`config.mk`:
```
export PLATFORM = ihp-sg13g2
export DESIGN_NAME = csr_wr_arbiter
export DESIGN_NICKNAME = d
export VERILOG_FILES = /design/src/rtl/csr_wr_arbiter.sv
export SDC_FILE = /design/constraint.sdc
export NUM_CORES = 1
export LEC_CHECK = 0
export BUFFER_PORTS_ARGS = -buffer_cell sg13g2_buf_2
export CAP_MARGIN = 20
export CORE_MARGIN = 35
export CORE_UTILIZATION = 35
export CTS_BUF_LIST = sg13g2_buf_4
export CTS_CLUSTER_SIZE = 8
export DETAILED_ROUTE_END_ITERATION = 12
export PLACE_DENSITY = 0.67
export SYNTH_ARGS = -nofsm -noshare
export SYNTH_HDL_FRONTEND = slang
export SYNTH_SLANG_ARGS = --single-unit
```
`constraint.sdc`:
```
create_clock -name clk -period 1.29 [get_ports clk]
set_input_delay 0.129 -clock clk [delete_from_list [all_inputs] [get_ports clk]]
set_output_delay 0.129 -clock clk [all_outputs]
set_load 0.005 [all_outputs]
```
`src/rtl/csr_wr_arbiter.sv`:
```
// csr_wr_arbiter: round-robin arbiter sharing the CSR-file write port between
// NREQ requesters, with a one-entry registered output stage, flush squashing
// of speculative sources and a read-after-write hazard flag.
// Optional per-requester stall statistics are built when the macro
// CSR_WR_ARB_STATS_EN is defined (adds stall_cnt_o and starve_o).
module csr_wr_arbiter #(
  parameter int              NREQ       = 3,
  parameter int              XLEN       = 64,
  parameter logic [NREQ-1:0] FLUSH_MASK = 3'b001
) (
  input  logic                 clk,
  input  logic                 rstn,
  input  logic [NREQ-1:0]      req_valid_i,
  output logic [NREQ-1:0]      req_ready_o,
  input  logic [NREQ*12-1:0]   req_addr_i,
  input  logic [NREQ*XLEN-1:0] req_wdata_i,
  input  logic                 flush_i,
  input  logic                 csr_wbusy_i,
  output logic                 csr_wvalid_o,
  output logic [11:0]          csr_waddr_o,
  output logic [XLEN-1:0]      csr_wdata_o,
  input  logic [11:0]          raddr_i,
`ifdef CSR_WR_ARB_STATS_EN
  output logic [NREQ*16-1:0]   stall_cnt_o,
  output logic [NREQ-1:0]      starve_o,
`endif
  output logic                 raw_hazard_o
);

  localparam int SRCW = (NREQ > 1) ? $clog2(NREQ) : 1;

  // Output stage and round-robin pointer
  logic            out_valid_q;
  logic [11:0]     out_addr_q;
  logic [XLEN-1:0] out_data_q;
  logic [SRCW-1:0] out_src_q;
  logic [SRCW-1:0] rr_ptr_q;
  logic [SRCW-1:0] rr_ptr_d;

  logic [NREQ-1:0] elig;
  logic            grant_found;
  logic [SRCW-1:0] grant_idx;
  logic            grant;
  logic            out_flushed;
  logic            can_load;
  logic            retire;
  logic [11:0]     sel_addr;
  logic [XLEN-1:0] sel_data;

  // Output entry is squashed when its source is speculative and flush is high
  assign out_flushed  = out_valid_q && flush_i && FLUSH_MASK[out_src_q];
  assign csr_wvalid_o = out_valid_q && !out_flushed;
  assign csr_waddr_o  = out_addr_q;
  assign csr_wdata_o  = out_data_q;
  assign retire       = csr_wvalid_o && !csr_wbusy_i;
  assign can_load     = !out_valid_q || !csr_wbusy_i || out_flushed;

  // Speculative requesters are not eligible during a flush
  assign elig = req_valid_i & ~({NREQ{flush_i}} & FLUSH_MASK);

  // Round-robin search starting at rr_ptr_q
  always_comb begin
    int unsigned cand;
    cand        = 0;
    grant_found = 1'b0;
    grant_idx   = '0;
    for (int unsigned k = 0; k < NREQ; k++) begin
      cand = (32'(rr_ptr_q) + k) % NREQ;
      if (!grant_found && elig[SRCW'(cand)]) begin
        grant_found = 1'b1;
        grant_idx   = SRCW'(cand);
      end
    end
  end

  // One-hot ready to the winner; ready is held low while in reset
  always_comb begin
    req_ready_o = '0;
    for (int unsigned i = 0; i < NREQ; i++) begin
      req_ready_o[i] = rstn && grant_found && can_load && (grant_idx == SRCW'(i));
    end
  end

  assign grant = rstn && grant_found && can_load;

  // Select winner address and data from the packed request buses
  always_comb begin
    sel_addr = '0;
    sel_data = '0;
    for (int unsigned i = 0; i < NREQ; i++) begin
      if (grant_idx == SRCW'(i)) begin
        sel_addr = req_addr_i[12*i +: 12];
        sel_data = req_wdata_i[XLEN*i +: XLEN];
      end
    end
  end

  // Pointer moves to the requester after the winner
  always_comb begin
    if (grant_idx == SRCW'(NREQ - 1)) begin
      rr_ptr_d = '0;
    end else begin
      rr_ptr_d = grant_idx + SRCW'(1);
    end
  end

  // Output stage: load on grant (drain and load may coincide), clear on retire/flush
  always_ff @(posedge clk) begin
    if (!rstn) begin
      out_valid_q <= 1'b0;
      out_addr_q  <= '0;
      out_data_q  <= '0;
      out_src_q   <= '0;
      rr_ptr_q    <= '0;
    end else if (grant) begin
      out_valid_q <= 1'b1;
      out_addr_q  <= sel_addr;
      out_data_q  <= sel_data;
      out_src_q   <= grant_idx;
      rr_ptr_q    <= rr_ptr_d;
    end else if (retire || out_flushed) begin
      out_valid_q <= 1'b0;
    end
  end

  // RaW hazard: pending output entry or any requesting source hits raddr_i
  always_comb begin
    raw_hazard_o = out_valid_q && (out_addr_q == raddr_i);
    for (int unsigned i = 0; i < NREQ; i++) begin
      if (req_valid_i[i] && (req_addr_i[12*i +: 12] == raddr_i)) begin
        raw_hazard_o = 1'b1;
      end
    end
  end

`ifdef CSR_WR_ARB_STATS_EN
  logic [15:0] stall_cnt_q [NREQ];

  // Saturating count of cycles each requester waits without being accepted
  always_ff @(posedge clk) begin
    if (!rstn) begin
      for (int unsigned i = 0; i < NREQ; i++) begin
        stall_cnt_q[i] <= '0;
      end
    end else begin
      for (int unsigned i = 0; i < NREQ; i++) begin
        if (req_valid_i[i] && !req_ready_o[i] && (stall_cnt_q[i] != 16'hFFFF)) begin
          stall_cnt_q[i] <= stall_cnt_q[i] + 16'd1;
        end
      end
    end
  end

  // Flatten counters and derive the starvation flags
  always_comb begin
    stall_cnt_o = '0;
    starve_o    = '0;
    for (int unsigned i = 0; i < NREQ; i++) begin
      stall_cnt_o[16*i +: 16] = stall_cnt_q[i];
      starve_o[i]             = (stall_cnt_q[i] >= 16'd64);
    end
  end
`endif

endmodule
```
# Yosys cells after proc, flatten, opt, wreduce, memory -nomap -nowiden
# Cells that the tools add are included.
dict set report word_totals {
  mem_count 0
  ff_bits 81
  word_cells 74
  rom_bits 0
  in_bits 247
  out_inout_bits 81
  latch_bits 0
  mem_bits_rw 0
}
dict set report classes {
  order_cmp 4
  add_sub_neg 3
  n_reduce_logical 25
  n_eq_ne 6
  shift 0
  mux 26
  div 3
  mul 0
  n_bitwise 2
}
# op count
set ops {}
lappend ops {{$mux W64} 3}
lappend ops {{$mod A32 B2 Y32 const B} 2}
lappend ops {{$eq A12 B12 Y1} 4}
lappend ops {{$mux W12} 3}
lappend ops {{$mod A2 B2 Y32 const B} 1}
lappend ops {{$logic_and A1 B1 Y1} 15}
lappend ops {{$lt A2 B3 Y1 const B} 4}
lappend ops {{$mux W1} 12}
lappend ops {{$bmux W1 S2} 4}
lappend ops {{$mux W2} 4}
lappend ops {{$logic_not A1 Y1} 5}
lappend ops {{$add A2 B1 Y3 const B} 1}
lappend ops {{$add A2 B2 Y3 const B} 1}
lappend ops {{$and A3 B3 Y3} 1}
lappend ops {{$logic_or A1 B1 Y1} 3}
lappend ops {{$not A1 Y3} 1}
lappend ops {{$add A2 B1 Y2 const B} 1}
lappend ops {{$eq A2 B1 Y1 const B} 1}
lappend ops {{$eq A2 B2 Y1 const B} 1}
lappend ops {{$logic_not A2 Y1} 1}
lappend ops {{$reduce_bool A2 Y1} 1}

# Longest topological paths before layout
# Gate-level depths: netlist (run 1).
dict set report depth {
  word_depth 15
  depth_mapped 9
  ltp_nobuf 5
}

# Least setup slack after synthesis (run 1)
# OpenSTA, ideal clock, no wires.
dict set report synth_timing {
  kind {reg2reg}
  start {reg rr_ptr_q[1]}
  end {reg out_addr_q[0], in the netlist csr_waddr_o[0]}
  setup_ns 0.118
  arrival_ns 1.027
  synth_period_minus_slack_ns 1.145
  path_buffers 4
  setup_slack_ns 0.145
  t_required_ns 1.172
  path_stages_with_launch 10
  path_cell_list {dfrbpq_1 buf_16 nor2_2 a221oi_1 nor4_2 buf_8 buf_16 buf_16 a22oi_1 nand2_1}
}
dict set report synth_between {
  elab_chain_cells 14
  word_cells_on_any_way 29
  classes_between {add/sub: 2; div: 3; eq/ne: 2; mux: 15; reduce/logical: 7}
}
# item line
set synth_lines {}
lappend synth_lines {{start, declared} 37} ;# logic [SRCW-1:0] rr_ptr_q;
lappend synth_lines {{start signal, assigned} 120} ;# rr_ptr_q <= rr_ptr_d;
lappend synth_lines {{branches (longest 14 deep; another with $mod A32 B2 Y32)} --}
lappend synth_lines {{end signal, assigned} 117} ;# out_addr_q <= sel_addr;
lappend synth_lines {{end, declared} 34} ;# logic [11:0] out_addr_q;
# Several ways; the timed one is not identified. The select of a mux whose other input is x is not followed.
# A chain may end at the register's enable or synchronous reset.

# Worst setup path in the final report (run 1)
dict set report layout_timing {
  start {reg rr_ptr_q[1]}
  end {out req_ready_o[0]}
}
dict set report layout_between {
  elab_chain_cells 13
  word_cells_on_any_way 25
  classes_between {add/sub: 2; div: 3; mux: 12; reduce/logical: 8}
}
# item line
set layout_lines {}
lappend layout_lines {{branches (longest 12 deep; another with $mod A32 B2 Y32)} --}
lappend layout_lines {{$logic_and A1 B1 Y1 (*)} 80} ;# req_ready_o[i] = rstn && grant_found && can_load && (grant_idx == SRCW'(i));
lappend layout_lines {{end, declared} 14} ;# output logic [NREQ-1:0] req_ready_o,
# Every way passes the cells marked *. The select of a mux whose other input is x is not followed.

==> results.md, run 1 <==
* Run status: finished, violations left
* Failing checks: max-fanout violations, negative setup slack
* Relative slew slack at slightly below 90%
* Max-cap violations at 0
* Multi-input logic area at ~0.0034 mm^2
* Most common cell after layout, fill and taps aside: buf_2
* Post-synth top area cell: dfrbpq_1
* Metal3 Track Usage GR at 14.2%
* Pins over their fanout limit at 1
* I/O pins at 328
* Tapcell Cnt at 0
* Final worst slack at -86.6 ps
* Die ar. at slightly below 0.05 mm^2
* CORE AREA at around 0.022 mm^2
* Number of global-route vias before repair at around 5300
* GR peak layer: Metal2
* H-tree depth at 4
* DP HPWL at 28600 um
* Vias per cell at a little under 6
* Area grow syn2layout at 79.0%
* CTS tree: done
* DRT Pass-1 Iters at 5
* Setup-failing EPs final at 34
* RSZ-0062 raised after global routing: yes
* Seq/Total Area, Yosys at between 40 and 50%
* Most frequent cells in the layout: 339 x buf_2, 152 x a22oi_1, 90 x dlygate4sd3_1
* Crit Path Max Fanout at 6
* Mapped Area at between 0.008 and 0.009 mm^2
* Worst skew pair latency at approximately 300 ps
* CTS sink count at 80
* WP data required at between 1000 and 1500 ps
* Longest Clk Path Bufs at 2
* Fillers at roughly 1100
* Post-Syn Instances at ~450
* Min-delay worst type: in2reg
* Metal2 usage at roughly a fifth
* Slew @ Worst Pin at 294 ps
* Initial antenna violation count at 0
* Overall global routing resource usage at approximately 8.6%
* Port-buffer cells at 327
* CTS clk-pin slew, worst paths at 40 ps
* Max-slew violations at 0
* FF+latch area at between 0.003 and 0.004 mm^2
* Via Count at ~5900
* Leak at around 640 nW
* Top-area cell type share of the netlist area at between 40% and 50%
* Fin. Hold Viols at 0
* Worst vdd ir at between 7000 and 8000 uV
* First-pass GRT wire length at between 40000 and 50000 um
* Share of cells above drive strength 1 at between 40% and 50%
* DP Cell Count at between 800 and 900
* WL/cell at 36.9 um
* WP data arrival at 1250 ps
* Num CTS Buffers at 17
* Placed Area at roughly 0.012 mm^2
* FMAX at 726 MHz
* #FFs+latches synth at 80
* Routed wire length at about 38000 um
* Setup TNS at -1120 ps
* Pre-CTS setup slack at -50.2 ps
* Post-synthesis cell type count at 26
* Worst Setup Path Type: reg2out
* Largest net degree at the start of global routing at 17
* CP endpoint kind: output pin
* N_diodes at 0
* Synth area leaders: dfrbpq_1 49%, a22oi_1 21%, nand2_1 7.2%, xor2_1 5.1%, xnor2_1 3.6%
* GRT overflow at 0
* FP Rows at 39
* Syn Area/Cell at 17.9 um^2
* PwrDens at approximately 450 mW/mm^2
* First DRT Iteration DRCs at around 500
* DRC viols at 0
* Chip height at between 200 and 250 um
* Root Buffer: buf_4
* Crit path time final at roughly 1400 ps
* Warnings, synthesis at 1
* Post-DRT Antenna Nets at 0
* GR Util Metal4 at 0%
* Fin area at about 0.014 mm^2
* GPL Wtd Cong at about 0.63
* Layout Nets at between 1000 and 1500
* Setup Skew at approximately 5.9 ps
* CP Launch Type: register
* Period utilization at 107%
* Initial core utilization at 36.0%
* Die width at 221 um
* Fin cells at about 1000
==> final cells by class <==
| cell class | instances | share of cell area (%) |
|---|---|---|
| multi-input combinational | 325 | 23.9 |
| inverter | 6 | 0.240 |
| timing repair buffer | 511 | 42.8 |
| clock buffer | 17 | 1.72 |
| tie | 80 | 4.04 |
| sequential | 80 | 27.4 |
==> where the power goes <==
group	internal [mW]	switching, mW	total [mW]
combinational	0.895	0.654	1.55
clock	0.480	0.559	1.04
sequential	3.73	0.116	3.85
total	5.11	1.33	6.44
==> critical path: stages, from the launching register on <==
cell and delay [ps]:
dfrbpq_2 210, nor2_2 50, a221oi_1 260, buf_1 160, nor2b_2 50, buf_8 90, buf_16 70, buf_8 70
==> worst paths after layout <==
| check | from | endpoint | slack (ps) | depth (start not counted) |
|---|---|---|---|---|
| worst max-delay path | rr_ptr_q[1] | req_ready_o[0] | -90 | 7 |
| worst min-delay path | req_wdata_i[138] | csr_wdata_o[10] | 30 | 3 |
| worst max register to register | rr_ptr_q[1] | csr_wdata_o[52] | -80 | 10 |
| worst min register to register | csr_wdata_o[33] | csr_wdata_o[33] | 330 | 2 |
==> per-stage QoR <==
step | power [mW] | utilization, % | hold WS [ps]
after floorplan | 4.35 | - | 214
after global placement | 5.02 | 52.1 | 310
after detailed placement | 5.04 | 52.2 | 317
after CTS | 6.15 | 55.1 | 1.20
after global routing | 6.71 | 64.5 | -5.27
final | 6.44 | 64.5 | 25.5
==> sequential cells by signal, indices dropped and copies added (netlist names) <==
register	cells
rr_ptr_q	2
out_src_q	1
csr_wdata_o	64
out_valid_q	1
csr_waddr_o	12
==> routing by layer <==
| metal | routed length [um] | vias to the layer above |
|---|---|---|
| Metal3 | 15800 | 312 |
| Metal1 | - | 2823 |
| Metal2 | 19600 | 2804 |
| Metal4 | 2220 | 2 |
| Metal5 | 6 | - |
==> cells in the mapped netlist <==
library cell and n:
or2_1 1, inv_1 6, a21oi_2 2, nor2_2 1, buf_16 4, dfrbpq_1 80
nor2_1 4, nand2_1 80, a21o_1 1, nand4_1 9, nor2b_1 3, o21ai_1 2
nor4_1 8, xnor2_1 20, buf_4 6, buf_2 12, tiehi 1, xor2_1 28
buf_1 3, nand2b_1 3, a22oi_1 152, a21oi_1 5, and2_1 2, buf_8 11
a221oi_1 3, nor4_2 1
==> kinds of logic after synthesis <==
kind of cell    synth area share [%]
compound gates                  22.4
xor+xnor                        8.69
flops                           48.9
buf+inv                         8.62
simple gates                    11.3
other cells                   0.0905
==> what timing repair did <==
item                                    CTS  global route
hold buffers                              9            81
resized for setup                        36            77
pin swaps                                13            67
endpoints found under the hold margin     9            55
setup buffers                            16            32
endpoints found under the setup margin   64            82
(Power assumes the default switching activity.)
==> inputs of run 2 (changes only) <==
- GPL_TIMING_DRIVEN: not set -> 0
- SETUP_SLACK_MARGIN: not set -> 0.3
==> run 2 against run 1 <==
  * The run still ends with max-fanout violations, negative setup slack unresolved
  * Combinational power up 12%
  * Sequential cell count unchanged
  * Final cell count down 0.59%
  * Die area unchanged
  * Total power up 4.3%
  * Wire length down 3.7%
  * Setup slack worse by 91 ps
  * Largest power group unchanged
==> results.md, run 2 (same netlist as run 1, synthesis figures left out) <==
* Tapcell Cnt at 0 (unchanged)
* First-pass GRT wire length at 45900 um (+4.0%)
* Longest Clk Path Bufs at 2 (unchanged)
* Leak at 626 nW (-1.9%)
* WL/cell at 35.7 um (-3.2%)
* Num CTS Buffers at 17 (unchanged)
* Setup TNS at -10460 ps (-9350 ps)
* Overall global routing resource usage at 8.95% (+0.30 points)
* Worst R2R Path Depth at 14 (+4)
* Period utilization at 114% (+7.1 points)
* GPL Wtd Cong at 0.633 (+0.27%)
* Setup Skew at 5.20 ps (-0.711 ps)
* Most frequent cells in the layout: 338 x buf_2, 152 x a22oi_1, 80 x nand2_1, 80 x tiehi, 76 x dfrbpq_1
* CTS clk-pin slew, worst paths at 50 ps (about the same)
* FMAX at 681 MHz (-6.2%)
* DRT Pass-1 Iters at 4 (-1)
* CTS sink count at 80 (unchanged)
* GRT overflow at 0 (unchanged)
* First DRT Iteration DRCs at 309 (-38%)
* Layout Nets at 1247 (-1.7%)
* Metal3 wire length at 16000 um (+1.5%)
* Pins over their fanout limit at 1 (unchanged)
* Post-DRT Antenna Nets at 0 (unchanged)
* CTS tree: done
* DP Cell Count at 886 (-0.11%)
* Slew @ Worst Pin at 234 ps (-60.3 ps)
* Crit path time final at 1470 ps (+91.0 ps)
* DRC viols at 0 (unchanged)
* Final Util at 67.6% (+3.1 points)
* Metal4 wire length at 1060 um (-52%)
* Worst vdd ir at 11700 uV (+50%)
* PwrDens at 446 mW/mm^2 (-0.49%)
* Worst skew pair latency at 300 ps (about the same)
* Worst Setup Path Type: reg2reg
* Min-delay worst type: in2reg
* Number of global-route vias before repair at 5460 (+3.8%)
* Chip height at 221 um (unchanged)
* Share of cells above drive strength 1 at 44.4% (+3.0 points)
* Root Buffer: buf_4
* Placed Area at 0.0118 mm^2 (+1.6%)
* FP Rows at 39 (unchanged)
* Final worst slack at -178 ps (-91.0 ps)
* Routed wire length at 36200 um (-3.7%)
* End point of the critical path: csr_wdata_o[22]
* DP HPWL at 28900 um (+1.1%)
* I/O pins at 328 (unchanged)
* RSZ-0062 raised after global routing: yes
* Reg-to-reg endpoint: csr_wdata_o[22]
* Max-cap violations at 0 (unchanged)
* WP data required at 1470 ps (+310 ps)
* Die ar. at 0.0490 mm^2 (unchanged)
* Relative slew slack at 90.7% (+2.4 points)
* Initial core utilization at 36.0% (unchanged)
* Pre-CTS setup slack at -543 ps (-493 ps)
* Run status: finished, violations left
* Fillers at 1035 (-5.7%)
* Max layer used: Metal4
* Die width at 221 um (unchanged)
* Failing checks: max-fanout violations, negative setup slack
* Crit path from: rr_ptr_q[1]
* Most common cell after layout, fill and taps aside: buf_2
* Critical R2R Launch: rr_ptr_q[1]
* Number of flip-flops under the largest register name at 64 (unchanged)
* FF-to-FF setup slack at -180 ps (-100 ps)
* Fin cells at 1013 (-0.59%)
* Vias per cell at 5.47 (-6.2%)
* Port-buffer cells at 327 (unchanged)
* N_diodes at 0 (unchanged)
* Max-slew violations at 0 (unchanged)
* Setup-failing EPs final at 79 (+130%)
* CORE AREA at 0.0223 mm^2 (unchanged)
* H-tree depth at 4 (unchanged)
* WP data arrival at 1650 ps (+400 ps)
* Fin. Hold Viols at 0 (unchanged)
* Initial antenna violation count at 0 (unchanged)
* Fin area at 0.0151 mm^2 (+4.8%)
* Largest net degree at the start of global routing at 17 (unchanged)
* CP endpoint kind: register
* Metal2 Routed Length at 19100 um (-2.4%)
* CP Launch Type: register
* Via Count at 5539 (-6.8%)
* Area grow syn2layout at 87.6%
* Crit Path Max Fanout at 8 (+2)
-- run 2: cell types whose count changed in the layout (fill, tap and decap cells not counted), sizes merged --
cell,delta
dlygate4sd3,-31
inv,+15
buf,+10
-- run 2: per-stage QoR --
step | hold slack, ps | total power [mW]
floorplan | 214 | 4.36
global placement | 304 | 5.05
detailed placement | 309 | 5.09
CTS | 0.0924 | 6.56
global route | -2.96 | 6.98
finish | 18.4 | 6.71
-- run 2: worst min-delay path by stage --
stage	to	slack [ps]	cells after the start	start
4_1_cts	csr_wdata_o[38]	0.09	3	req_wdata_i[166]
3_3_place_gp	csr_wdata_o[60]	300	2	csr_wdata_o[60]
2_1_floorplan	out_valid_q	210	2	rstn
5_1_grt	csr_wdata_o[53]	-3	3	req_wdata_i[181]
3_5_place_dp	csr_wdata_o[62]	310	2	csr_wdata_o[62]
6_report	csr_wdata_o[0]	20	3	req_wdata_i[128]
-- run 2: layout make-up --
class                           count  area, um^2  share of cell area (%)
Timing Repair Buffer              454        5730                    38.1
Sequential cell                    80        3930                    26.1
Multi-Input combinational cell    325        3430                    22.8
Buffer                             36        1030                    6.86
Tie cell                           80         581                    3.86
Clock buffer                       17         247                    1.64
Clock inverter                     15        81.6                   0.542
Inverter                            6        32.7                   0.217
-- run 2: worst max-delay path, cell delays in order, from the launching register on --
cell	delay, ps
dfrbpq_2	200
buf_16	80
nor2_2	80
buf_1	100
buf_1	70
buf_1	70
buf_2	70
a21o_1	110
a21oi_2	80
buf_2	110
buf_8	80
buf_8	80
buf_16	70
a22oi_1	80
nand2_1	70
-- run 2: where the power goes --
part / internal [mW] / switching (mW)
clock: 0.515 / 0.621
combinational: 1.06 / 0.674
sequential: 3.73 / 0.112
-- run 2: timing repair --
item                                   4_1_cts  5_1_grt
endpoints found under the hold margin       15       31
gates resized for setup                    157       26
setup buffers                               29        7
pin swaps                                   22      116
setup endpoints to repair                   84       85
hold buffers                                16       43
-- run 2: metal layers --
metal / global-route usage (%) / vias up
Metal5: 0 / -
Metal4: 0 / 0
Metal3: 15.0 / 172
Metal2: 21.4 / 2573
Metal1: - / 2794
==> inputs of run 3 (changes only) <==
- RECOVER_POWER: not set -> 100
==> run 3 against run 2 <==
  * The flow still finishes with violations (max-fanout violations, negative setup slack)
  * Count of clock-buffer cells in the layout unchanged
  * Critical endpoint is now req_ready_o[0]
  * Setup slack better by 3.8 ps
  * Sequential cell count did not move
  * Via count is 0.43% higher
  * Design area decreased by 0.60%
  * Highest routed layer unchanged
  * Final cell count unchanged
  * Die area did not move
  * First-iteration DRC count is 10% higher
  * Clock skew about the same
==> results.md, run 3 (same netlist as run 1, synthesis figures left out) <==
* Run status: finished, violations left
* Failing checks: max-fanout violations, negative setup slack
* Pins over their fanout limit at 1 (unchanged)
* CP endpoint kind: output pin
* Root Buffer: buf_4
* CORE AREA at 0.0223 mm^2 (unchanged)
* Vias per cell at 5.49 (+0.43%)
* Largest stage delay, worst path at 200 ps (about the same)
* Crit path time final at 1460 ps (-3.76 ps)
* PwrDens at 445 mW/mm^2 (-0.11%)
* Fin cells at 1013 (unchanged)
* CTS tree: done
* Worst vdd ir at 11400 uV (-2.3%)
* Min-delay worst type: in2reg
* DRT Pass-1 Iters at 4 (unchanged)
* Chip height at 221 um (unchanged)
* Final Power at 6.67 mW (-0.71%)
* Area grow syn2layout at 86.5%
* First-pass GRT wire length at 45900 um (unchanged)
* Setup Skew at 5.31 ps (+0.102 ps)
* Setup TNS at -10680 ps (-220 ps)
* Longest Clk Path Bufs at 2 (unchanged)
* Final worst slack at -174 ps (+3.76 ps)
* Max-slew violations at 0 (unchanged)
* GRT overflow at 0 (unchanged)
* Worst skew pair latency at 310 ps (about the same)
* Relative slew slack at 90.6% (about the same)
* RSZ-0062 raised after global routing: yes
* Clock share of power at 17.0% (about the same)
* CTS sink count at 80 (unchanged)
* I/O pins at 328 (unchanged)
* Final Util at 67.1% (-0.41 points)
* First DRT Iteration DRCs at 340 (+10%)
* Die width at 221 um (unchanged)
* WL/cell at 35.6 um (-0.39%)
* Initial core utilization at 36.0% (unchanged)
* Setup-failing EPs final at 79 (unchanged)
* Worst Setup Path Type: reg2out
* Max-cap violations at 0 (unchanged)
* Metal4 wire length at 1210 um (+14%)
* Number of flip-flops under the largest register name at 64 (unchanged)
* Initial antenna violation count at 0 (unchanged)
* Power share of the sequential group at 57.6% (+0.4 points)
* Sw Share at 21.0% (about the same)
* Post-DRT Antenna Nets at 0 (unchanged)
* H-tree depth at 4 (unchanged)
* Hold_ws at 18.2 ps (-0.175 ps)
* DRC viols at 0 (unchanged)
* Layout Nets at 1247 (unchanged)
* Multi-input logic area at 0.00343 mm^2 (unchanged)
* CTS clk-pin slew, worst paths at 50 ps (about the same)
* WP data required at 1160 ps (-310 ps)
* Fillers at 1063 (+2.7%)
* DP HPWL at 28900 um (unchanged)
* Critical R2R Launch: rr_ptr_q[1]
* Num CTS Buffers at 17 (unchanged)
* Period utilization at 113% (-0.29 points)
* Share of cells above drive strength 1 at 39.5% (-4.9 points)
* Crit Path Max Fanout at 4 (-4)
* Routed wire length at 36100 um (-0.39%)
* Fin. Hold Viols at 0 (unchanged)
* Switch Pwr at 1.40 mW (-0.69%)
* Most common cell after layout, fill and taps aside: buf_2
* Leak at 624 nW (-0.33%)
* Most frequent cells in the layout: 289 x buf_2, 152 x a22oi_1, 80 x nand2_1, 80 x tiehi, 77 x dfrbpq_1
* Worst path slowest cell: dfrbpq_2
* Largest net degree at the start of global routing at 17 (unchanged)
* Number of global-route vias before repair at 5460 (unchanged)
* Port-buffer cells at 327 (unchanged)
* Overall global routing resource usage at 8.95% (unchanged)
* Via Count at 5563 (+0.43%)
* Min-Delay Path Depth at 3 (unchanged)
* Pint at 5.27 mW (-0.72%)
* CP Launch Type: register
* Cells along the critical path: buf_16 > buf_8 > and2_1 > a221oi_1 > nor2b_2 > buf_8 > buf_16 > buf_16 > buf_8
* Die ar. at 0.0490 mm^2 (unchanged)
* WP data arrival at 1330 ps (-320 ps)
* FMAX at 683 MHz (+0.26%)
* FP Rows at 39 (unchanged)
* N_diodes at 0 (unchanged)
* Worst R2R Path Depth at 14 (unchanged)
* DP Cell Count at 886 (unchanged)
* GPL Wtd Cong at 0.633 (unchanged)
* Slew @ Worst Pin at 235 ps (+1.17 ps)
* Crit path from: rr_ptr_q[1]
* Comb power frac at 25.4% (-0.5 points)
* Tapcell Cnt at 0 (unchanged)
* Metal2 Routed Length at 18900 um (-1.1%)
* Max layer used: Metal4
* Metal3 wire length at 16000 um (-0.46%)
* FF+latch area at 0.00392 mm^2 (about the same)
* Hold path startpoint: req_wdata_i[128]
[run 3: worst paths after layout]
kind	end	slack [ps]
min reg2reg	csr_wdata_o[27]	330
max	req_ready_o[0]	-170
max reg2reg	csr_wdata_o[22]	-170
min	csr_wdata_o[0]	20
[run 3: area by class of cell]
cell class	count	share of cell area, %
Timing Repair Buffer	454	37.7
Sequential cell	80	26.2
Multi-Input combinational cell	325	22.9
Buffer	36	6.90
Tie cell	80	3.88
Clock buffer	17	1.65
Clock inverter	15	0.546
Inverter	6	0.218
[run 3: worst max-delay path: cells and delay by family (launching register included)]
kind / cells / cell delay [ps]
AOI/OAI and AO/OA: 1 / 150
and+or+nand+nor: 2 / 230
DFF: 1 / 200
buffers and inverters: 6 / 440
[run 3: power by group through the flow]
stage	Sequential [mW]	Clock (mW)	Combinational, mW
2_1_floorplan	3.87	0	0.491
3_3_place_gp	3.87	0	1.18
3_5_place_dp	3.88	0	1.21
4_1_cts	3.84	1.16	1.56
5_1_grt	3.85	1.27	1.82
6_report	3.84	1.13	1.69
[run 3: repair_timing]
item | 4_1_cts | 5_1_grt
hold buffers | 16 | 43
setup buffers | 29 | 7
resized for setup | 157 | 26
endpoints found under the setup margin | 84 | 85
pin swaps | 22 | 116
hold endpoints to repair | 15 | 31
[run 3: per-stage QoR]
step / instance area, um^2 / setup slack [ps]
2_1_floorplan: 8620 / 170
3_3_place_gp: 11600 / -32.9
3_5_place_dp: 11800 / -543
4_1_cts: 13900 / -184
5_1_grt: 15000 / -271
6_report: 15000 / -174
[run 3: per-layer routing]
metal   global-route usage, %  up-vias
Metal5                      0        -
Metal4                      0        0
Metal3                   15.0      173
Metal2                   21.4     2593
Metal1                      -     2797
